The PDK used here is ASAP7 with modified .lib files: the timing, capacitance and power values were changed, while the .lef, .gds and wire RC files are unchanged. All results below are for the modified .lib, and differ from what the original PDK gives.

`config.mk`:
```
export PLATFORM = asap7
export DESIGN_NAME = fnd_display_ctrl
export DESIGN_NICKNAME = d
export VERILOG_FILES = /design/src/rtl/fnd_display_ctrl.sv
export SDC_FILE = /design/constraint.sdc
export NUM_CORES = 1
export LEC_CHECK = 0
export ABC_AREA = 1
export ABC_CLOCK_PERIOD_IN_PS = 360
export BC_NLDM_LIB_FILES = /design/modified/asap7sc7p5t_AO_RVT_FF_nldm_211120.lib /design/modified/asap7sc7p5t_INVBUF_RVT_FF_nldm_220122.lib /design/modified/asap7sc7p5t_OA_RVT_FF_nldm_211120.lib /design/modified/asap7sc7p5t_SIMPLE_RVT_FF_nldm_211120.lib /design/modified/asap7sc7p5t_SEQ_RVT_FF_nldm_220123.lib
export BUFFER_PORTS_ARGS = -buffer_cell BUFx2_ASAP7_75t_R
export CAP_MARGIN = 0
export CORE_MARGIN = 1
export CORE_UTILIZATION = 57
export CORNER = BC
export DETAILED_ROUTE_END_ITERATION = 8
export GPL_TIMING_DRIVEN = 0
export PLACE_DENSITY_LB_ADDON = 0.1
export SLEW_MARGIN = 10
export SYNTH_ARGS = -nofsm -noshare
export SYNTH_HDL_FRONTEND = slang
export SYNTH_SLANG_ARGS = --single-unit
```
`constraint.sdc`:
```
# times in ps, capacitances in fF
create_clock -name i_clk -period 360 [get_ports i_clk]
set_input_delay 72 -clock i_clk [delete_from_list [all_inputs] [get_ports i_clk]]
set_output_delay 72 -clock i_clk [all_outputs]
set_load 2 [all_outputs]
```
`src/rtl/fnd_display_ctrl.sv`:
```
// -----------------------------------------------------------------------------
// fnd_display_ctrl
//
// Converts a 14-bit binary count (nominal 0..9999) into four BCD digits with an
// iterative double-dabble FSM. The committed digits are shown on a common-anode
// 4-digit 7-segment display by time-multiplexed digit scanning.
//
// Parameters
//   SCAN_DIV : i_clk cycles per digit slot (>= 2)
//   BLANK_LZ : 1 = blank leading zeros on thousands/hundreds/tens digits
//
// Ports
//   i_clk      : system clock, rising edge
//   i_reset    : asynchronous, active-high reset
//   i_value    : binary value to display
//   o_bcd      : committed BCD {thousands, hundreds, tens, ones}
//   o_busy     : high while a conversion is in progress
//   o_overflow : last committed conversion saw i_value > 9999
//   o_fnd_com  : digit enables, active-low (bit0 = ones .. bit3 = thousands)
//   o_fnd_font : segments {dp,g,f,e,d,c,b,a}, active-low
// -----------------------------------------------------------------------------
module fnd_display_ctrl #(
  parameter int SCAN_DIV = 100_000,
  parameter bit BLANK_LZ = 1'b1
) (
  input  logic        i_clk,
  input  logic        i_reset,
  input  logic [13:0] i_value,
  output logic [15:0] o_bcd,
  output logic        o_busy,
  output logic        o_overflow,
  output logic [3:0]  o_fnd_com,
  output logic [7:0]  o_fnd_font
);

  localparam int              DIV_W      = (SCAN_DIV > 2) ? $clog2(SCAN_DIV) : 1;
  localparam logic [DIV_W-1:0] DIV_LAST  = DIV_W'(SCAN_DIV - 1);
  localparam logic [13:0]     MAX_VAL    = 14'd9999;
  localparam logic [3:0]      LAST_SHIFT = 4'd13;

  typedef enum logic [1:0] {
    ST_IDLE   = 2'd0,
    ST_SHIFT  = 2'd1,
    ST_COMMIT = 2'd2
  } state_t;

  // ---------------------------------------------------------------------------
  // Helper functions
  // ---------------------------------------------------------------------------

  // Double-dabble correction for one nibble: add 3 when the digit is >= 5.
  function automatic logic [3:0] add3_nibble(input logic [3:0] nib);
    logic [3:0] res;
    if (nib >= 4'd5) begin
      res = nib + 4'd3;
    end else begin
      res = nib;
    end
    return res;
  endfunction

  // Apply the correction to all four BCD nibbles.
  function automatic logic [15:0] add3_all(input logic [15:0] bcd);
    return {add3_nibble(bcd[15:12]), add3_nibble(bcd[11:8]),
            add3_nibble(bcd[7:4]),   add3_nibble(bcd[3:0])};
  endfunction

  // Active-low segment pattern for a BCD digit; dp always off.
  function automatic logic [7:0] font_of(input logic [3:0] dig);
    logic [7:0] f;
    case (dig)
      4'd0:    f = 8'hC0;
      4'd1:    f = 8'hF9;
      4'd2:    f = 8'hA4;
      4'd3:    f = 8'hB0;
      4'd4:    f = 8'h99;
      4'd5:    f = 8'h92;
      4'd6:    f = 8'h82;
      4'd7:    f = 8'hF8;
      4'd8:    f = 8'h80;
      4'd9:    f = 8'h90;
      default: f = 8'hFF;  // non-BCD nibble shows nothing
    endcase
    return f;
  endfunction

  // ---------------------------------------------------------------------------
  // Converter state
  // ---------------------------------------------------------------------------
  state_t      r_state;
  logic [13:0] r_last;
  logic [13:0] r_bin;
  logic [15:0] r_bcd_sh;
  logic [3:0]  r_cnt;
  logic        r_ovf_pend;
  logic [15:0] w_bcd_adj;

  assign w_bcd_adj = add3_all(r_bcd_sh);

  // Double-dabble converter FSM with registered o_bcd/o_overflow/o_busy.
  always_ff @(posedge i_clk or posedge i_reset) begin
    if (i_reset) begin
      r_state    <= ST_IDLE;
      r_last     <= 14'd0;
      r_bin      <= 14'd0;
      r_bcd_sh   <= 16'd0;
      r_cnt      <= 4'd0;
      r_ovf_pend <= 1'b0;
      o_bcd      <= 16'd0;
      o_overflow <= 1'b0;
      o_busy     <= 1'b0;
    end else begin
      case (r_state)
        ST_IDLE: begin
          if (i_value != r_last) begin
            r_last   <= i_value;
            r_bcd_sh <= 16'd0;
            r_cnt    <= 4'd0;
            // Out-of-range values saturate to 9999 and raise overflow at commit.
            if (i_value > MAX_VAL) begin
              r_bin      <= MAX_VAL;
              r_ovf_pend <= 1'b1;
            end else begin
              r_bin      <= i_value;
              r_ovf_pend <= 1'b0;
            end
            r_state <= ST_SHIFT;
            o_busy  <= 1'b1;
          end
        end
        ST_SHIFT: begin
          // Correct then shift {bcd, bin} left by one.
          r_bcd_sh <= {w_bcd_adj[14:0], r_bin[13]};
          r_bin    <= {r_bin[12:0], 1'b0};
          r_cnt    <= r_cnt + 4'd1;
          if (r_cnt == LAST_SHIFT) begin
            r_state <= ST_COMMIT;
          end
        end
        ST_COMMIT: begin
          o_bcd      <= r_bcd_sh;
          o_overflow <= r_ovf_pend;
          o_busy     <= 1'b0;
          r_state    <= ST_IDLE;
        end
        default: begin
          r_state <= ST_IDLE;
          o_busy  <= 1'b0;
        end
      endcase
    end
  end

  // ---------------------------------------------------------------------------
  // Digit scanning
  // ---------------------------------------------------------------------------
  logic [DIV_W-1:0] r_div;
  logic [1:0]       r_idx;

  // Slot divider and digit index advance.
  always_ff @(posedge i_clk or posedge i_reset) begin
    if (i_reset) begin
      r_div <= '0;
      r_idx <= 2'd0;
    end else if (r_div == DIV_LAST) begin
      r_div <= '0;
      r_idx <= r_idx + 2'd1;
    end else begin
      r_div <= r_div + DIV_W'(1);
    end
  end

  logic [3:0] w_digit;
  logic [3:0] w_com;
  logic       w_hi_zero;
  logic [7:0] w_font;

  // Select the current digit, its enable pattern, and its leading-zero status.
  always_comb begin
    w_digit   = 4'd0;
    w_com     = 4'b1111;
    w_hi_zero = 1'b0;
    case (r_idx)
      2'd0: begin
        w_digit = o_bcd[3:0];
        w_com   = 4'b1110;
      end
      2'd1: begin
        w_digit   = o_bcd[7:4];
        w_com     = 4'b1101;
        w_hi_zero = (o_bcd[15:4] == 12'd0);
      end
      2'd2: begin
        w_digit   = o_bcd[11:8];
        w_com     = 4'b1011;
        w_hi_zero = (o_bcd[15:8] == 8'd0);
      end
      2'd3: begin
        w_digit   = o_bcd[15:12];
        w_com     = 4'b0111;
        w_hi_zero = (o_bcd[15:12] == 4'd0);
      end
      default: begin
        w_digit   = 4'd0;
        w_com     = 4'b1111;
        w_hi_zero = 1'b0;
      end
    endcase
    // Ones digit never sets w_hi_zero, so it is never blanked.
    if (BLANK_LZ && w_hi_zero) begin
      w_font = 8'hFF;
    end else begin
      w_font = font_of(w_digit);
    end
  end

  // Register the display pins so they never glitch.
  always_ff @(posedge i_clk or posedge i_reset) begin
    if (i_reset) begin
      o_fnd_com  <= 4'b1110;
      o_fnd_font <= 8'hC0;
    end else begin
      o_fnd_com  <= w_com;
      o_fnd_font <= w_font;
    end
  end

endmodule

```
`asap7_excerpts/config.mk`:
```
# Some lines of asap7/config.mk
# A value set with ?= is a default, which the design's own settings replace.
export DONT_USE_CELLS          = *x1p*_ASAP7* *xp*_ASAP7*
export DONT_USE_CELLS          += SDF* ICG*
export IO_PLACER_H             ?= M4
export IO_PLACER_V             ?= M5
export MIN_ROUTING_LAYER       ?= M2
export MIN_CLK_ROUTING_LAYER   ?= M4
export MAX_ROUTING_LAYER       ?= M7
```
`asap7_excerpts/tech.lef`:
```
# Some lines of asap7/lef/asap7_tech_1x_201209.lef
LAYER M1
  TYPE ROUTING ;
  DIRECTION VERTICAL ;
  PITCH 0.036 ;
  WIDTH 0.018 ;
END M1
LAYER M2
  TYPE ROUTING ;
  DIRECTION HORIZONTAL ;
  WIDTH 0.018 ;
  PITCH 0.045 0.036 ;
END M2
LAYER M3
  TYPE ROUTING ;
  DIRECTION VERTICAL ;
  PITCH 0.036 ;
  WIDTH 0.018 ;
END M3
LAYER M4
  TYPE ROUTING ;
  DIRECTION HORIZONTAL ;
  PITCH 0.048 ;
  WIDTH 0.024 ;
END M4
LAYER M5
  TYPE ROUTING ;
  DIRECTION VERTICAL ;
  PITCH 0.048 ;
  WIDTH 0.024 ;
END M5
LAYER M6
  TYPE ROUTING ;
  DIRECTION HORIZONTAL ;
  PITCH 0.064 ;
  WIDTH 0.032 ;
END M6
LAYER M7
  TYPE ROUTING ;
  DIRECTION VERTICAL ;
  PITCH 0.064 ;
  WIDTH 0.032 ;
  TYPE ROUTING ;
  DIRECTION VERTICAL ;
END M7
# Some lines of asap7/lef/asap7sc7p5t_28_R_1x_220121a.lef
SITE asap7sc7p5t
  CLASS CORE ;
  SIZE 0.054 BY 0.270 ;
END asap7sc7p5t
```
`asap7_excerpts/setRC.tcl`:
```
# Some lines of asap7/setRC.tcl
# kohm/um and fF/um, for estimates until the routed wires are extracted.
set_layer_rc -layer M2 -resistance 4.62311E-02 -capacitance 1.84542E-01
set_layer_rc -layer M3 -resistance 3.63251E-02 -capacitance 1.53955E-01
set_layer_rc -layer M4 -resistance 2.03083E-02 -capacitance 1.89434E-01
set_layer_rc -layer M5 -resistance 1.93005E-02 -capacitance 1.71593E-01
set_layer_rc -layer M6 -resistance 1.18619E-02 -capacitance 1.76146E-01
set_layer_rc -layer M7 -resistance 1.25311E-02 -capacitance 1.47030E-01
set_wire_rc -signal -resistance 3.23151E-02 -capacitance 1.73323E-01
set_wire_rc -clock -resistance 5.13971E-02 -capacitance 1.44549E-01
```
`asap7_excerpts/modified/cells.lib`:
```
/* modified .lib: these are not the original PDK's values */
/* An excerpt, not the whole library; the values are the modified ones that the flow read. Cells:
   for some kinds of gate, the type with the most instances after synthesis (run 1). Some cells of
   the worst setup path after synthesis (run 1) are included. Delay tables are given for some arcs
   of that path, cut to the rows and columns near its slews and loads. Where several tables fit an
   arc's edges, the slowest sets its delay; tables that set no delay on this path are left out.
   Further tables are examples, with their first few index points only. Units and nominal
   conditions, the same in each file, are given once. Everything else is left out. */
/* /design/modified/asap7sc7p5t_AO_RVT_FF_nldm_211120.lib (modified) */
library (asap7sc7p5t_AO_RVT_FF_nldm_211120) {
  delay_model : table_lookup;
  capacitive_load_unit (1,ff);
  leakage_power_unit : "1pW";
  time_unit : "1ps";
  voltage_unit : "1V";
  nom_voltage : 0.77;
  lu_table_template (delay_template_7x7_x1) {
    variable_1 : input_net_transition;
    variable_2 : total_output_net_capacitance;
  }
  power_lut_template (power_template_7x7_x1) {
    variable_1 : input_transition_time;
    variable_2 : total_output_net_capacitance;
  }
  cell (AO21x1_ASAP7_75t_R) {
    area : 0.08748;
    leakage_power () {
      value : 68.0725;
    }
    pin (Y) {
      direction : output;
      function : "(A1 * A2) + (B)";
      internal_power () {
        related_pin : "B";
        when : "(!A1 * !A2)";
        rise_power (power_template_7x7_x1) {
          index_1 ("5, 10");
          index_2 ("0.72, 1.44, 2.88");
          values ( \
            "0.191827, 0.200851, 0.208678", \
            "0.182616, 0.190042, 0.198143" \
          );
        }
      }
    }
    pin (A1) {
      direction : input;
      capacitance : 0.78741;
    }
    pin (A2) {
      direction : input;
      capacitance : 0.8054;
    }
    pin (B) {
      direction : input;
      capacitance : 0.805768;
    }
  }
  cell (AOI21x1_ASAP7_75t_R) {
    area : 0.11664;
    pin (Y) {
      direction : output;
      function : "(!A1 * !B) + (!A2 * !B)";
      timing () {
        related_pin : "A2";
        timing_sense : negative_unate;
        timing_type : combinational;
        cell_rise (delay_template_7x7_x1) {
          index_1 ("10, 20");
          index_2 ("0.36, 0.72, 1.44");
          values ( \
            "4.58167, 5.17752, 6.29105", \
            "5.54301, 6.24485, 7.53141" \
          );
        }
      }
    }
    pin (A1) {
      direction : input;
      capacitance : 1.57453;
    }
    pin (A2) {
      direction : input;
      capacitance : 1.38401;
    }
    pin (B) {
      direction : input;
      capacitance : 1.57686;
    }
  }
  cell (AOI22x1_ASAP7_75t_R) {
    area : 0.1458;
    pin (Y) {
      direction : output;
      function : "(!A1 * !B1) + (!A1 * !B2) + (!A2 * !B1) + (!A2 * !B2)";
      timing () {
        related_pin : "A1";
        timing_sense : negative_unate;
        timing_type : combinational;
        when : "(A2 * !B1 * B2)";
        cell_rise (delay_template_7x7_x1) {
          index_1 ("10, 20");
          index_2 ("1.44, 2.88");
          values ( \
            "7.28851, 9.4862", \
            "9.1109, 11.3015" \
          );
        }
      }
    }
    pin (A1) {
      direction : input;
      capacitance : 1.52262;
    }
    pin (A2) {
      direction : input;
      capacitance : 1.6954;
    }
    pin (B1) {
      direction : input;
      capacitance : 1.40105;
    }
    pin (B2) {
      direction : input;
      capacitance : 1.58567;
    }
  }
}
/* /design/modified/asap7sc7p5t_INVBUF_RVT_FF_nldm_220122.lib (modified) */
library (asap7sc7p5t_INVBUF_RVT_FF_nldm_211120) {
  lu_table_template (delay_template_7x7_x1) {
    variable_1 : input_net_transition;
    variable_2 : total_output_net_capacitance;
  }
  cell (BUFx2_ASAP7_75t_R) {
    area : 0.0729;
    leakage_power () {
      value : 100.895;
    }
    pin (Y) {
      direction : output;
      function : "A";
    }
    pin (A) {
      direction : input;
      capacitance : 0.767466;
    }
  }
  cell (BUFx3_ASAP7_75t_R) {
    area : 0.08748;
    pin (Y) {
      direction : output;
      function : "A";
      timing () {
        related_pin : "A";
        timing_sense : positive_unate;
        timing_type : combinational;
        cell_fall (delay_template_7x7_x1) {
          index_1 ("10, 20");
          index_2 ("11.52, 23.04");
          values ( \
            "13.0587, 18.2399", \
            "14.8248, 20.0019" \
          );
        }
      }
    }
    pin (A) {
      direction : input;
      capacitance : 0.922372;
    }
  }
  cell (BUFx4f_ASAP7_75t_R) {
    area : 0.11664;
    pin (Y) {
      direction : output;
      function : "A";
      timing () {
        related_pin : "A";
        timing_sense : positive_unate;
        timing_type : combinational;
        cell_fall (delay_template_7x7_x1) {
          index_1 ("10, 20");
          index_2 ("5.76, 11.52, 23.04, 46.08");
          values ( \
            "9.51775, 11.6653, 15.6405, 23.371", \
            "11.2372, 13.3933, 17.3453, 25.0949" \
          );
        }
      }
    }
    pin (A) {
      direction : input;
      capacitance : 1.44963;
    }
  }
  cell (INVx1_ASAP7_75t_R) {
    area : 0.04374;
    leakage_power () {
      value : 22.179;
    }
    pin (Y) {
      direction : output;
      function : "!A";
      timing () {
        related_pin : "A";
        timing_sense : negative_unate;
        timing_type : combinational;
        cell_rise (delay_template_7x7_x1) {
          index_1 ("5, 10");
          index_2 ("2.88, 5.76, 11.52");
          values ( \
            "8.42272, 14.2441, 25.8805", \
            "9.69291, 15.5446, 27.1575" \
          );
        }
      }
    }
    pin (A) {
      direction : input;
      capacitance : 0.881994;
    }
  }
}
/* /design/modified/asap7sc7p5t_OA_RVT_FF_nldm_211120.lib (modified) */
library (asap7sc7p5t_OA_RVT_FF_nldm_211120) {
  lu_table_template (delay_template_7x7_x1) {
    variable_1 : input_net_transition;
    variable_2 : total_output_net_capacitance;
  }
  cell (OAI21x1_ASAP7_75t_R) {
    area : 0.11664;
    leakage_power () {
      value : 107.142;
    }
    pin (Y) {
      direction : output;
      function : "(!A1 * !A2) + (!B)";
      timing () {
        related_pin : "A1";
        timing_sense : negative_unate;
        timing_type : combinational;
        cell_rise (delay_template_7x7_x1) {
          index_1 ("5, 10, 20");
          index_2 ("0.72, 1.44, 2.88");
          values ( \
            "7.85282, 9.82624, 13.6444", \
            "9.40341, 11.3459, 15.1757", \
            "11.9912, 14.3937, 18.4962" \
          );
        }
      }
    }
    pin (A1) {
      direction : input;
      capacitance : 1.20203;
    }
    pin (A2) {
      direction : input;
      capacitance : 1.04655;
    }
    pin (B) {
      direction : input;
      capacitance : 1.33752;
    }
  }
}
/* /design/modified/asap7sc7p5t_SIMPLE_RVT_FF_nldm_211120.lib (modified) */
library (asap7sc7p5t_SIMPLE_RVT_FF_nldm_250407) {
  lu_table_template (delay_template_7x7) {
    variable_1 : input_net_transition;
    variable_2 : total_output_net_capacitance;
  }
  power_lut_template (power_template_7x7) {
    variable_1 : input_transition_time;
    variable_2 : total_output_net_capacitance;
  }
  cell (AND2x2_ASAP7_75t_R) {
    area : 0.08748;
    cell_leakage_power : 98.7007;
    leakage_power () {
      value : 98.7007;
    }
    pin (Y) {
      direction : output;
      function : "(A * B)";
      timing () {
        related_pin : "A";
        timing_sense : positive_unate;
        timing_type : combinational;
        cell_rise (delay_template_7x7) {
          index_1 ("5, 10, 20");
          index_2 ("1.44, 2.88, 5.76");
          values ( \
            "10.5551, 12.3624, 15.4801", \
            "11.2596, 13.0652, 16.1788", \
            "12.5169, 14.3321, 17.4549" \
          );
        }
      }
    }
    pin (A) {
      direction : input;
      capacitance : 0.684288;
    }
    pin (B) {
      direction : input;
      capacitance : 0.698183;
    }
  }
  cell (NAND2x1_ASAP7_75t_R) {
    area : 0.08748;
    cell_leakage_power : 59.8787;
    leakage_power () {
      value : 59.8787;
    }
    pin (Y) {
      direction : output;
      function : "(!A) + (!B)";
      internal_power () {
        related_pin : "B";
        rise_power (power_template_7x7) {
          index_1 ("5, 10");
          index_2 ("0.72, 1.44");
          values ( \
            "0.476545, 0.521018", \
            "0.434637, 0.473222" \
          );
        }
      }
    }
    pin (A) {
      direction : input;
      capacitance : 1.35951;
    }
    pin (B) {
      direction : input;
      capacitance : 1.36149;
    }
  }
  cell (NAND3x1_ASAP7_75t_R) {
    area : 0.16038;
    pin (Y) {
      direction : output;
      function : "(!A) + (!B) + (!C)";
      timing () {
        related_pin : "A";
        timing_sense : negative_unate;
        timing_type : combinational;
        cell_fall (delay_template_7x7) {
          index_1 ("10, 20, 40");
          index_2 ("0.72, 1.44, 2.88");
          values ( \
            "3.90055, 4.95674, 6.71394", \
            "4.67581, 6.04812, 8.27994", \
            "5.51033, 7.32732, 10.2778" \
          );
        }
      }
    }
    pin (A) {
      direction : input;
      capacitance : 1.79006;
    }
    pin (B) {
      direction : input;
      capacitance : 1.74127;
    }
    pin (C) {
      direction : input;
      capacitance : 1.6801;
    }
  }
  cell (NOR2x1_ASAP7_75t_R) {
    area : 0.08748;
    cell_leakage_power : 53.2126;
    leakage_power () {
      value : 53.2126;
    }
    pin (Y) {
      direction : output;
      function : "(!A * !B)";
      timing () {
        related_pin : "A";
        timing_sense : negative_unate;
        timing_type : combinational;
        cell_rise (delay_template_7x7) {
          index_1 ("5, 10");
          index_2 ("0.72, 1.44, 2.88");
          values ( \
            "6.86443, 8.7756, 12.5136", \
            "8.09743, 10.0696, 13.8263" \
          );
        }
      }
    }
    pin (A) {
      direction : input;
      capacitance : 1.06765;
    }
    pin (B) {
      direction : input;
      capacitance : 1.08211;
    }
  }
  cell (OR2x2_ASAP7_75t_R) {
    area : 0.08748;
    cell_leakage_power : 91.8471;
    leakage_power () {
      value : 91.8471;
    }
    pin (Y) {
      direction : output;
      function : "(A) + (B)";
      timing () {
        related_pin : "A";
        timing_sense : positive_unate;
        timing_type : combinational;
        cell_rise (delay_template_7x7) {
          index_1 ("5, 10, 20");
          index_2 ("1.44, 2.88, 5.76");
          values ( \
            "14.4265, 16.8054, 20.999", \
            "16.0028, 18.3755, 22.5769", \
            "18.9738, 21.3464, 25.5366" \
          );
        }
      }
    }
    pin (A) {
      direction : input;
      capacitance : 0.780802;
    }
    pin (B) {
      direction : input;
      capacitance : 0.777977;
    }
  }
  cell (TIEHIx1_ASAP7_75t_R) {
    area : 0.04374;
    cell_leakage_power : 0.553501;
    leakage_power () {
      value : 0.553501;
    }
    pin (H) {
      direction : output;
      function : "1";
    }
  }
  cell (XOR2x2_ASAP7_75t_R) {
    area : 0.16038;
    cell_leakage_power : 154.566;
    leakage_power () {
      value : 154.566;
    }
    pin (Y) {
      direction : output;
      function : "(A * !B) + (!A * B)";
      timing () {
        related_pin : "A";
        timing_sense : non_unate;
        timing_type : combinational;
        cell_rise (delay_template_7x7) {
          index_1 ("5, 10, 20");
          index_2 ("1.44, 2.88, 5.76");
          values ( \
            "21.5932, 24.0099, 28.1238", \
            "22.9649, 25.3854, 29.4984", \
            "25.3503, 27.7729, 31.8885" \
          );
        }
      }
    }
    pin (A) {
      direction : input;
      capacitance : 1.17507;
    }
    pin (B) {
      direction : input;
      capacitance : 1.27645;
    }
  }
}
/* /design/modified/asap7sc7p5t_SEQ_RVT_FF_nldm_220123.lib (modified) */
library (asap7sc7p5t_SEQ_RVT_FF_nldm_220123) {
  lu_table_template (delay_template_7x7) {
    variable_1 : input_net_transition;
    variable_2 : total_output_net_capacitance;
  }
  power_lut_template (passive_power_template_7x1) {
    variable_1 : input_transition_time;
  }
  cell (DFFASRHQNx1_ASAP7_75t_R) {
    area : 0.37908;
    leakage_power () {
      value : 137.283;
    }
    pin (QN) {
      direction : output;
      function : "IQN";
      timing () {
        related_pin : "CLK";
        timing_sense : non_unate;
        timing_type : rising_edge;
        cell_rise (delay_template_7x7) {
          index_1 ("5, 10, 20");
          index_2 ("0.72, 1.44");
          values ( \
            "22.1663, 24.2855", \
            "23.0754, 25.2006", \
            "24.7001, 26.8255" \
          );
        }
      }
    }
    pin (CLK) {
      direction : input;
      capacitance : 0.578625;
      internal_power () {
        when : "(!D * !RESETN * !SETN * !QN)";
        rise_power (passive_power_template_7x1) {
          index_1 ("5, 10, 20");
          values ( \
            "0.45492, 0.448338, 0.441962" \
          );
        }
      }
    }
    pin (D) {
      direction : input;
      capacitance : 0.716943;
    }
    pin (RESETN) {
      direction : input;
      capacitance : 0.923345;
    }
    pin (SETN) {
      direction : input;
      capacitance : 1.33913;
    }
    ff (IQN,IQNN) {
      clear : "!SETN";
      clocked_on : "CLK";
      next_state : "!D";
      preset : "!RESETN";
    }
  }
}
```
(results with the modified .lib)
# The excerpt's cells in the synthesized netlist (run 1)
# cell count total_area_um2
set synth_cell_usage {}
lappend synth_cell_usage {INVx1 132 5.774}
lappend synth_cell_usage {NAND2x1 120 10.498}
lappend synth_cell_usage {DFFASRHQNx1 99 37.529}
lappend synth_cell_usage {AO21x1 68 5.949}
lappend synth_cell_usage {NOR2x1 44 3.849}
lappend synth_cell_usage {AOI21x1 32 3.732}
lappend synth_cell_usage {NAND3x1 27 4.330}
lappend synth_cell_usage {AOI22x1 23 3.353}
lappend synth_cell_usage {AND2x2 23 2.012}
lappend synth_cell_usage {BUFx2 12 0.875}
lappend synth_cell_usage {XOR2x2 9 1.443}
lappend synth_cell_usage {OAI21x1 6 0.700}
lappend synth_cell_usage {BUFx3 5 0.437}
lappend synth_cell_usage {OR2x2 4 0.350}
lappend synth_cell_usage {BUFx4f 1 0.117}
lappend synth_cell_usage {TIEHIx1 1 0.044}
lappend synth_cell_usage {{types not in the excerpt (20)} 47 5.745}
lappend synth_cell_usage {{all cells} 653 86.736}

# Cell delays on the worst setup path before layout (run 1)
# Ideal clock, no wire load.
dict set report synth_path_start {
  kind {in2reg}
  port_arrival_ps 72.0
}
# cell arc edges input_transition_ps load_fF arc_delay_ps
set synth_path_arcs {}
lappend synth_path_arcs {INVx1 A->Y fall->rise 0.0 4.27 10.0}
lappend synth_path_arcs {NAND2x1 B->Y rise->fall 20.4 3.00 8.5}
lappend synth_path_arcs {AOI22x1 A1->Y fall->rise 11.3 1.78 8.1}
lappend synth_path_arcs {NAND3x1 A->Y rise->fall 11.1 0.88 4.2}
lappend synth_path_arcs {INVx1 A->Y fall->rise 6.0 6.57 16.1}
lappend synth_path_arcs {AOI21x1 A1->Y rise->fall 31.2 1.84 8.6}
lappend synth_path_arcs {BUFx3 A->Y fall->fall 10.7 11.79 13.3}
lappend synth_path_arcs {BUFx4f A->Y fall->fall 12.8 13.84 12.9}
lappend synth_path_arcs {AOI21x1 A2->Y fall->rise 11.7 0.72 5.4}
dict set report synth_capture {
  t_arrival_ps 159.0
  required_ps 351.2
  slack_ps 192.1
}

(results with the modified .lib)
==> impl_metrics.tcl, run 1 <==
set metrics [dict create \
    dp_cells 888 \
    synth_largest_area_cell "DFFASRHQNx1" \
    hold_path.class "register to register" \
    dominantRegCellSynth "DFFASRHQNx1" \
    die_h_um 14.3 \
    synth_seq_area_share 0.433 \
    core_area_um2 149 \
    fin_ws_ps 198 \
    dr.first_iter.drc_count 185 \
    max-clock-path-buffers 2 \
    leakage_power_total_nw 43.0 \
    postPlaceCellArea_um2 97.8 \
    tritoncts "done" \
    yosys_warnings 1 \
    timing_worst_setup_path_type "input port to register" \
    clock_latency_ps 30 \
    final.hold.worst_slack_ps 23.5 \
    io_pins 46 \
    peakVddDrop_v 0.00737 \
    drc 0 \
    setup_viol_count_final 0 \
    post_cts_hold_buffer_count 0 \
    post_synth_xor_area_fraction 0.0185 \
    rrSetupSlack_ps 215 \
    postCtsSetupRepairBufs 0 \
    synth_area_per_cell_um2 0.133 \
    cts_buffers 9 \
    largest_family_of_logic_cells_by_synthesized_area "simple AND/OR/NAND/NOR gates" \
    maxSlewHeadroom 0.716 \
    endpoint_kind "register" \
    worstSetupStartpointType "input port" \
    dr.pass1.iters 3 \
    post-route-period-util 0.450 \
    track_usage 0.0915 \
    post_cts_sizing 0 \
    first_global_vias 5352 \
    grt_start_max_net_pins 40 \
    finalInstanceArea_um2 100 \
    ctsRootBufferMaster "BUFx4" \
    compound_gate_fraction_of_synth_area 0.174 \
    drv_slew 0 \
    drv_cap 0 \
    hold_path_depth 0 \
    fin_worst_skew_ps 3.29 \
    yosysTopAreaCellShare 0.433 \
    post_route_cells_drive_above_1_share 0.174 \
    antenna_cells 0 \
    gpl_wtd_cong 0.551 \
    ys_types 36 \
    wirelength_mm 1.48 \
    wire_length_of_the_first_global_routing_pass_mm 2.48 \
    final_cell_count_no_fill 904 \
    max_freq_mhz 6180 \
    reg2reg_to "o_fnd_font[5]$_DFF_PP0_" \
    clkTransAtPathRegs_ps 15 \
    ys_async_sr_fraction 1.00 \
    worst_setup_path_startpoint "i_value[10]" \
    final_cell_mix "INVx1 (131), NAND2x1 (120), TIEHIx1 (100)" \
    average_vias_per_placed_instance 6.33 \
    power_total_mw 2.75 \
    final_period_minus_worst_setup_slack_ps 162 \
    synth_area_leaders "DFFASRHQNx1 (43%), NAND2x1 (12%), AO21x1 (6.9%)" \
    synth.cell_area_um2 86.7 \
    area.growth.synth_to_final_pct 15.3 \
    finish.net_count 825 \
    most_frequent_standard_cell_in_the_layout_excluding_fill_and_tap_cells "INVx1" \
    reg2regPathDepth 8 \
    worstPathRequired_ps 380 \
    drt-wirelength-per-cell_um 1.63 \
    finalHoldViolCount 0 \
    timing.critical_path.arrival_ps 182 \
    fp.dieW_um 14.3 \
    synthSimpleGateAreaFrac 0.285 \
    worst_r2r_startpoint "r_idx[0]$_DFFE_PP0P_" \
    io_buffer_count 44 \
    htree_num_levels 3 \
    unrepaired_setup_endpoints_after_global_routing "no" \
    finalSetupTns_ps 0 \
    postRouteAntennaNets 0 \
    crit_fanout 10 \
    dieArea_um2 205 \
    rows 45 \
    detailed_place_hpwl_mm 1.17 \
    dp_worst_setup_slack_ps 170 \
    synth_fa_ha_area_frac 0 \
    final_core_util 0.671 \
    route.vias.total 5720 \
    synth_seq_cells 99 \
    outcome "finished clean" \
    pwr_density_cell_nw_per_um2 27500 \
    worst_slew_pin_slew_ps 90.9 \
    cts_num_sinks 99 \
    globalRouteOverflowTotal 0 \
    initial_core_utilization 0.582 \
    netlist_instances 653 \
    setup.worst_path.end "r_last[5]$_DFFE_PP0P_" \
]
==> synthesized netlist by cell type (2+ instances only) <==
master / n
AO31x2: 2
OA21x2: 2
AO32x1: 2
NAND2x1: 120
INVx4: 2
OA211x2: 3
BUFx3: 5
AND2x2: 23
BUFx2: 12
NOR2x1: 44
NAND3x1: 27
AOI22x1: 23
INVx1: 132
NOR2x2: 5
AOI21x1: 32
AND3x1: 10
DFFASRHQNx1: 99
OAI21x1: 6
XOR2x2: 9
NAND2x2: 2
AND4x1: 4
INVx2: 3
OR3x1: 3
AO21x1: 68
OR2x2: 4
==> worst max-delay path, stage by stage <==
cell and delay (ps):
BUFx2 10, INVx1 16, NAND2x1 7, AOI22x1 8, NAND3x1 5, INVx1 16, AOI21x1 9, BUFx3 14
BUFx4f 12, AOI21x1 6
==> worst min path at each step <==
| stage | end | slack, ps | start |
|---|---|---|---|
| 2_1_floorplan | r_div[0]$_DFF_PP0_ | 22 | r_div[0]$_DFF_PP0_ |
| 5_1_grt | r_div[0]$_DFF_PP0_ | 24 | r_div[0]$_DFF_PP0_ |
| 3_5_place_dp | r_div[0]$_DFF_PP0_ | 23 | r_div[0]$_DFF_PP0_ |
| 6_report | r_div[0]$_DFF_PP0_ | 24 | r_div[0]$_DFF_PP0_ |
| 3_3_place_gp | r_div[0]$_DFF_PP0_ | 23 | r_div[0]$_DFF_PP0_ |
| 4_1_cts | r_div[0]$_DFF_PP0_ | 23 | r_div[0]$_DFF_PP0_ |
==> layer usage <==
| metal | global-route usage | vias to the layer above | wire [um] |
|---|---|---|---|
| M6 | 0 | 0 | 0 |
| M5 | 0.0254 | 0 | 31 |
| M2 | 0.205 | 3233 | 562 |
| M7 | 0 | - | 0 |
| M3 | 0.196 | 216 | 790 |
| M4 | 0.0188 | 29 | 92 |
| M1 | - | 2242 | - |
==> cells by family (layout without fill, tap and decap cells) <==
logic type                Yosys count  after routing
and+or+nand+nor                   248            248
buffers and inverters             156            218
AOI/OAI and AO/OA                 139            139
DFF                                99             99
xor gates and xnor gates           10             10
other                               1            100
==> layout make-up <==
type | count | area [um^2]
Clock inverter | 5 | 0.394
Fill cell | 818 | 49.0
Clock buffer | 11 | 1.79
Tap cell | 90 | 2.62
Sequential cell | 99 | 37.5
Inverter | 137 | 6.14
Buffer | 19 | 1.57
Tie cell | 100 | 4.37
Timing Repair Buffer | 46 | 4.08
Multi-Input combinational cell | 397 | 41.5
==> flip-flops by register name, summed over array words and instances, names as in the netlist, 2 cells and up <==
register,flops
r_bin,14
o_fnd_font,7
r_div,17
o_bcd,16
r_idx,2
o_fnd_com,4
r_cnt,4
r_state,2
r_last,14
r_bcd_sh,16
==> where the power goes <==
group | switching (mW) | leakage (nW) | internal (mW)
clock network | 0.171 | 2.04 | 0.181
registers | 0.155 | 8.15 | 0.823
logic | 0.712 | 32.8 | 0.703
total | 1.04 | 43.0 | 1.71
Power figures use the tool's default switching activity.
==> run 2, diff against run 1 <==
--- a/config.mk
+++ b/config.mk
@@ -5,13 +5,13 @@
 export SDC_FILE = /design/constraint.sdc
 export NUM_CORES = 1
 export LEC_CHECK = 0
-export ABC_AREA = 1
-export ABC_CLOCK_PERIOD_IN_PS = 360
+export ABC_AREA = 0
+export ABC_CLOCK_PERIOD_IN_PS = 140
 export BC_NLDM_LIB_FILES = /design/modified/asap7sc7p5t_AO_RVT_FF_nldm_211120.lib /design/modified/asap7sc7p5t_INVBUF_RVT_FF_nldm_220122.lib /design/modified/asap7sc7p5t_OA_RVT_FF_nldm_211120.lib /design/modified/asap7sc7p5t_SIMPLE_RVT_FF_nldm_211120.lib /design/modified/asap7sc7p5t_SEQ_RVT_FF_nldm_220123.lib
 export BUFFER_PORTS_ARGS = -buffer_cell BUFx2_ASAP7_75t_R
 export CAP_MARGIN = 0
 export CORE_MARGIN = 1
-export CORE_UTILIZATION = 57
+export CORE_UTILIZATION = 55
 export CORNER = BC
 export DETAILED_ROUTE_END_ITERATION = 8
 export GPL_TIMING_DRIVEN = 0
==> constraint.sdc (replaced) <==
# times in ps, capacitances in fF
create_clock -name i_clk -period 140 [get_ports i_clk]
set_input_delay 28 -clock i_clk [delete_from_list [all_inputs] [get_ports i_clk]]
set_output_delay 28 -clock i_clk [all_outputs]
set_load 2 [all_outputs]
(results with the modified .lib)
==> run 2 against run 1 <==
The flow now finishes with violations (negative setup slack). Area after synthesis shrank 12%. Final cell count shrank 11%. Count of clock-buffer cells in the layout shrank 1. Die area shrank 7.2%. Via count decreased by 1.3%. Register-to-register slack got worse by 260 ps. Synthesized cell count decreased by 21%. Utilization up 2.4 points. Sequential share of layout area is 1.9 points higher. First-iteration DRC count fell by 34%. Power up 130%. Critical path depth down 5. Critical path type is now register to register.
==> impl_metrics.tcl, run 2 <==
set metrics [dict create \
    worst_setup_path_startpoint "r_div[3]$_DFF_PP0_" \
    clock_latency_ps 30 \
    rows 43 \
    final_core_util 0.696 \
    track_usage 0.0979 \
    drv_slew 0 \
    max_freq_mhz 5490 \
    yosys_warnings 1 \
    endpoint_kind "register" \
    outcome "complete, but fails checks" \
    globalRouteOverflowTotal 0 \
    synth_fa_ha_area_frac 0.00171 \
    worstSetupStartpointType "register" \
    unrepaired_setup_endpoints_after_global_routing "yes" \
    maxSlewHeadroom 0.586 \
    synth_seq_cells 99 \
    slowest_delay_ps 42 \
    ys_async_sr_fraction 1.00 \
    area.growth.synth_to_final_pct 23.9 \
    ys_types 33 \
    netlist_instances 516 \
    route.vias.total 5643 \
    tritoncts "done" \
    dp_worst_setup_slack_ps -68.2 \
    yosysMostFrequentCell "DFFASRHQNx1" \
    first_global_vias 5080 \
    grtUsagem4 0.0313 \
    rrSetupSlack_ps -42 \
    finish.net_count 733 \
    critical_path.most_common_cell "OR3x2" \
    failed_checks "negative setup slack" \
    timing.critical_path.arrival_ps 203 \
    post_synth_xor_area_fraction 0.0544 \
    reg2reg_to "r_div[12]$_DFF_PP0_" \
    yosysTopAreaCellShare 0.489 \
    postPlaceCellArea_um2 88.0 \
    crit_chain "OR5x2 > OR3x2 > OR3x2 > OR3x2 > XOR2x2" \
    finalHoldViolCount 0 \
    power_total_mw 6.28 \
    gpl_wtd_cong 0.559 \
    peakVddDrop_v 0.0190 \
    max-clock-path-buffers 2 \
    largest_family_of_logic_cells_by_synthesized_area "compound AO/OA/AOI/OAI gates" \
    postRouteAntennaNets 0 \
    drt-wirelength-per-cell_um 1.88 \
    cts_buffers 9 \
    fp.dieW_um 13.8 \
    ctsRootBufferMaster "BUFx4" \
    io_buffer_count 44 \
    m3_wirelength_um 803 \
    most_frequent_standard_cell_in_the_layout_excluding_fill_and_tap_cells "TIEHIx1" \
    compound_gate_fraction_of_synth_area 0.213 \
    hold_path_depth 3 \
    largest-register "r_div" \
    reg2regPathDepth 5 \
    setup.worst_path.end "r_div[12]$_DFF_PP0_" \
    core_area_um2 137 \
    worst_slew_pin_slew_ps 133 \
    initial_core_utilization 0.561 \
    synth.top_cells.by_count "DFFASRHQNx1 (99), INVx1 (77), AO21x1 (33), OA21x2 (33), BUFx2 (24)" \
    drc 0 \
    leakage_power_total_nw 50.1 \
    detailed_place_hpwl_mm 1.10 \
    final.hold.worst_slack_ps 12.7 \
    fin_worst_skew_ps 3.23 \
    final_period_minus_worst_setup_slack_ps 182 \
    count_of_buffer_and_inverter_cells_on_the_critical_path 0 \
    worst_r2r_startpoint "r_div[3]$_DFF_PP0_" \
    die_h_um 13.8 \
    synth_area_leaders "DFFASRHQNx1 (49%), INVx1 (4.4%), OA21x2 (4.4%)" \
    finalInstanceArea_um2 95.1 \
    worst_path_dominant_cell_family "simple AND/OR/NAND/NOR gates" \
    antenna_cells 0 \
    dr.first_iter.drc_count 123 \
    worstPathRequired_ps 161 \
    synth_seq_area_share 0.489 \
    cts_num_sinks 99 \
    grt.busiest_layer "M2" \
    clkTransAtPathRegs_ps 14 \
    dieArea_um2 191 \
    dr.pass1.iters 4 \
    timing_worst_setup_path_type "register to register" \
    crit_fanout 3 \
    grt_util_m3 0.207 \
    largest_register_ff_count 17 \
    htree_num_levels 3 \
    synth.cell_area_um2 76.7 \
    io_pins 46 \
    wire_length_of_the_first_global_routing_pass_mm 2.45 \
    synth_largest_area_cell "DFFASRHQNx1" \
    post_cts_hold_buffer_count 0 \
    synthSimpleGateAreaFrac 0.175 \
    use_m2 0.219 \
    critical_path.slowest_cell "OR5x2" \
    final_cell_mix "TIEHIx1 (100), DFFASRHQNx1 (99), INVx1 (75)" \
    hold_path.class "input port to register" \
    layout_top_registers "r_div x17, o_bcd x16, r_bcd_sh x16" \
    setup_viol_count_final 62 \
    critical_path_cell_count 5 \
    synth_area_per_cell_um2 0.149 \
    fin_ws_ps -42.1 \
    wirelength_mm 1.52 \
    post-route-period-util 1.30 \
    post_route_cells_drive_above_1_share 0.366 \
    m4RoutedLength_um 152 \
    routedLengthm2_um 531 \
    pwr_density_cell_nw_per_um2 66000 \
    average_vias_per_placed_instance 6.99 \
    grt_start_max_net_pins 39 \
    dominantRegCellSynth "DFFASRHQNx1" \
    drv_cap 0 \
]
run 2: worst min-delay path by stage:
stage | slack, ps | end | start
after floorplan | 22 | r_bin[4]$_DFFE_PP0P_ | r_bin[4]$_DFFE_PP0P_
final | 13 | r_last[2]$_DFFE_PP0P_ | i_value[2]
after CTS | 12 | r_last[0]$_DFFE_PP0P_ | i_value[0]
after global placement | 23 | r_bin[6]$_DFFE_PP0P_ | r_bin[6]$_DFFE_PP0P_
after global routing | 11 | r_last[2]$_DFFE_PP0P_ | i_value[2]
after detailed placement | 23 | r_bin[4]$_DFFE_PP0P_ | r_bin[4]$_DFFE_PP0P_
run 2: cell families (layout without fill, tap and decap cells):
| kind of cell | Yosys count | after routing |
|---|---|---|
| adders and majority gates | 1 | 1 |
| DFF | 99 | 99 |
| and+or+nand+nor | 145 | 145 |
| xor gates and xnor gates | 26 | 26 |
| buffers and inverters | 101 | 207 |
| AOI/OAI and AO/OA | 143 | 143 |
| other | 1 | 100 |
run 2: per-stage QoR:
| stage | instances | setup TNS [ps] |
|---|---|---|
| floorplan | 615 | -838 |
| global placement | 745 | -1818 |
| detailed placement | 747 | -1644 |
| CTS | 789 | -1013 |
| global route | 807 | -1187 |
| finish | 807 | -1049 |
run 2: power by group:
part | leakage (nW) | internal [mW] | switching (mW)
logic | 40.5 | 1.82 | 1.22
clock network | 1.50 | 0.344 | 0.416
registers | 8.10 | 2.06 | 0.416
total | 50.1 | 4.23 | 2.05
run 2: area by class of cell:
class | instances | area, um^2
fillers | 687 | 41.6
clock inverters | 5 | 0.379
flip-flops and latches | 99 | 37.5
well taps | 86 | 2.51
plain buffers | 24 | 2.36
clock buffers | 10 | 1.36
multi-input cells | 315 | 34.8
repair buffers | 91 | 8.37
tie cells | 100 | 4.37
inverters | 77 | 3.41
run 2: worst min-delay path, cell delays in order:
cell and delay (ps):
BUFx2 8, NOR2x1 9, AOI22x1 5
run 2: repair_timing:
item | in CTS | in global routing
setup buffers | 24 | 20
endpoints found under the setup margin | 70 | 69
pin swaps | 31 | 21
cloned | 3 | 0
resized for setup | 24 | 8
run 2: layer usage:
layer | part of all wire | vias to the layer above
M1 | - | 2076
M2 | 0.35 | 3218
M3 | 0.53 | 318
M4 | 0.10 | 31
M5 | 0.020 | 0
M6 | 0 | 0
M7 | 0 | -
==> run 3, diff against run 2 <==
--- a/config.mk
+++ b/config.mk
@@ -5,7 +5,7 @@
 export SDC_FILE = /design/constraint.sdc
 export NUM_CORES = 1
 export LEC_CHECK = 0
-export ABC_AREA = 0
+export ABC_AREA = 1
 export ABC_CLOCK_PERIOD_IN_PS = 140
 export BC_NLDM_LIB_FILES = /design/modified/asap7sc7p5t_AO_RVT_FF_nldm_211120.lib /design/modified/asap7sc7p5t_INVBUF_RVT_FF_nldm_220122.lib /design/modified/asap7sc7p5t_OA_RVT_FF_nldm_211120.lib /design/modified/asap7sc7p5t_SIMPLE_RVT_FF_nldm_211120.lib /design/modified/asap7sc7p5t_SEQ_RVT_FF_nldm_220123.lib
 export BUFFER_PORTS_ARGS = -buffer_cell BUFx2_ASAP7_75t_R
(results with the modified .lib)
==> run 3 against run 2 <==
First-iteration DRC count is 7.3% lower. Global-route usage is 0.56 points lower. Routed wire length is 0.26% lower. Count of clock-buffer cells in the layout is 1 higher. Sequential cell count stayed put. Critical endpoint is now r_last[4]$_DFFE_PP0P_. Worst setup slack better by 44 ps. Clock power is 8.3% lower. Sequential share of layout area is 2.0 points lower. The run now ends clean. Final cell count is 13% higher. Critical path type unchanged. Fmax is 32% higher.
==> impl_metrics.tcl, run 3 (synthesized netlist as in run 1, its figures left out) <==
set metrics [dict create \
    dp_worst_setup_slack_ps -6.24 \
    cts_num_sinks 99 \
    core_area_um2 156 \
    fin_worst_skew_ps 2.75 \
    htree_num_levels 3 \
    final_period_minus_worst_setup_slack_ps 138 \
    layout.area.seq_um2 37.5 \
    endpoint_kind "register" \
    rrSetupSlack_ps 2 \
    postPlaceCellArea_um2 97.8 \
    finish.net_count 832 \
    io_buffer_count 44 \
    worstPathRequired_ps 161 \
    cts_buffers 9 \
    clock_latency_ps 30 \
    worstSetupStartpointType "register" \
    track_usage 0.0923 \
    timing.critical_path.arrival_ps 159 \
    peakVddDrop_v 0.0168 \
    postRouteAntennaNets 0 \
    setup_viol_count_final 0 \
    outcome "finished clean" \
    route.vias.total 5761 \
    initial_core_utilization 0.557 \
    worst_slew_pin_slew_ps 83.8 \
    most_frequent_standard_cell_in_the_layout_excluding_fill_and_tap_cells "INVx1" \
    ctsRootBufferMaster "BUFx4" \
    max-clock-path-buffers 2 \
    gpl_wtd_cong 0.572 \
    wire_length_of_the_first_global_routing_pass_mm 2.55 \
    final_core_util 0.644 \
    post-route-period-util 0.983 \
    post_route_cells_drive_above_1_share 0.188 \
    antenna_cells 0 \
    dr.pass1.iters 3 \
    fill_cells 841 \
    crit_fanout 10 \
    final.hold.worst_slack_ps 8.21 \
    multiInputGateArea_um2 41.5 \
    drc 0 \
    average_vias_per_placed_instance 6.31 \
    finalInstanceArea_um2 100 \
    fin_ws_ps 2.34 \
    drv_slew 0 \
    drt-wirelength-per-cell_um 1.66 \
    hold_path.class "input port to register" \
    first_global_vias 5364 \
    pwr_density_cell_nw_per_um2 68900 \
    layout_top_registers "r_div x17, o_bcd x16, r_bcd_sh x16" \
    clkTransAtPathRegs_ps 14 \
    largest_register_ff_count 17 \
    detailed_place_hpwl_mm 1.19 \
    die_h_um 14.6 \
    final_cell_mix "INVx1 (127), NAND2x1 (120), TIEHIx1 (100)" \
    post_cts_hold_buffer_count 0 \
    largest-register "r_div" \
    wirelength_mm 1.52 \
    io_pins 46 \
    drv_cap 0 \
    dr.first_iter.drc_count 114 \
    max_freq_mhz 7260 \
    timing_worst_setup_path_type "register to register" \
    fp.dieW_um 14.6 \
    leakage_power_total_nw 43.2 \
    tritoncts "done" \
    finalSetupTns_ps 0 \
    area.growth.synth_to_final_pct 15.5 \
    grt_start_max_net_pins 42 \
    finalHoldViolCount 0 \
    maxSlewHeadroom 0.738 \
    rows 46 \
    dieArea_um2 212 \
    globalRouteOverflowTotal 0 \
]
==> run 3: cell type report <==
class | instances | area share
Tie cell | 100 | 0.0437
Clock buffer | 11 | 0.0116
Sequential cell | 99 | 0.375
Buffer | 19 | 0.0159
Clock inverter | 5 | 0.00393
Timing Repair Buffer | 53 | 0.0469
Tap cell | 92 | 0.0268
Inverter | 137 | 0.0620
Multi-Input combinational cell | 397 | 0.415
==> run 3: worst max-delay path, cell delays in order, from the launching register on <==
cell and delay [ps]:
DFFASRHQNx1 32, INVx1 15, NAND2x1 6, AOI22x1 7
NAND2x1 6, NOR2x2 14, AOI21x1 7, BUFx3 13
BUFx4f 13, AOI21x1 7
==> run 3: report_power, final <==
part / switching [mW] / internal [mW] / leakage, nW
sequential: 0.405 / 2.12 / 8.15
clock: 0.420 / 0.277 / 1.21
combinational: 1.85 / 1.83 / 33.9
==> run 3: per-stage QoR <==
stage          total power, mW  std cells
6_report                  6.90        913
3_5_place_dp              6.20        890
3_3_place_gp              6.14        888
2_1_floorplan             5.72        752
4_1_cts                   6.89        908
5_1_grt                   7.10        913
==> run 3: what timing repair did <==
| action | 4_1_cts | 5_1_grt |
|---|---|---|
| resized for setup | 2 | 5 |
| endpoints found under the hold margin | 0 | 0 |
| setup endpoints to repair | 11 | 30 |
| pin swaps | 0 | 1 |
| setup buffers | 2 | 5 |
==> run 3: per-layer routing <==
| metal | vias up | GRT usage | share of wire | wire, um |
|---|---|---|---|---|
| M1 | 2256 | - | - | - |
| M2 | 3211 | 0.209 | 0.38 | 570 |
| M3 | 265 | 0.195 | 0.52 | 794 |
| M4 | 29 | 0.0246 | 0.080 | 121 |
| M5 | 0 | 0.0200 | 0.018 | 28 |
| M6 | 0 | 0 | 0 | 0 |
| M7 | - | 0 | 0 | 0 |
==> run 3: final timing paths <==
path | start | endpoint | depth (start not counted)
max in group asynchronous | i_reset | r_bcd_sh[13]$_DFFE_PP0P_ | 4
worst min-delay path | i_value[0] | r_last[0]$_DFFE_PP0P_ | 3
min in group asynchronous | i_reset | r_last[5]$_DFFE_PP0P_ | 2
worst max-delay path | r_last[8]$_DFFE_PP0P_ | r_last[4]$_DFFE_PP0P_ | 9
worst min register to register | o_busy$_DFFE_PP0P_ | o_busy$_DFFE_PP0P_ | 2
worst max register to register | r_last[8]$_DFFE_PP0P_ | r_last[4]$_DFFE_PP0P_ | 9
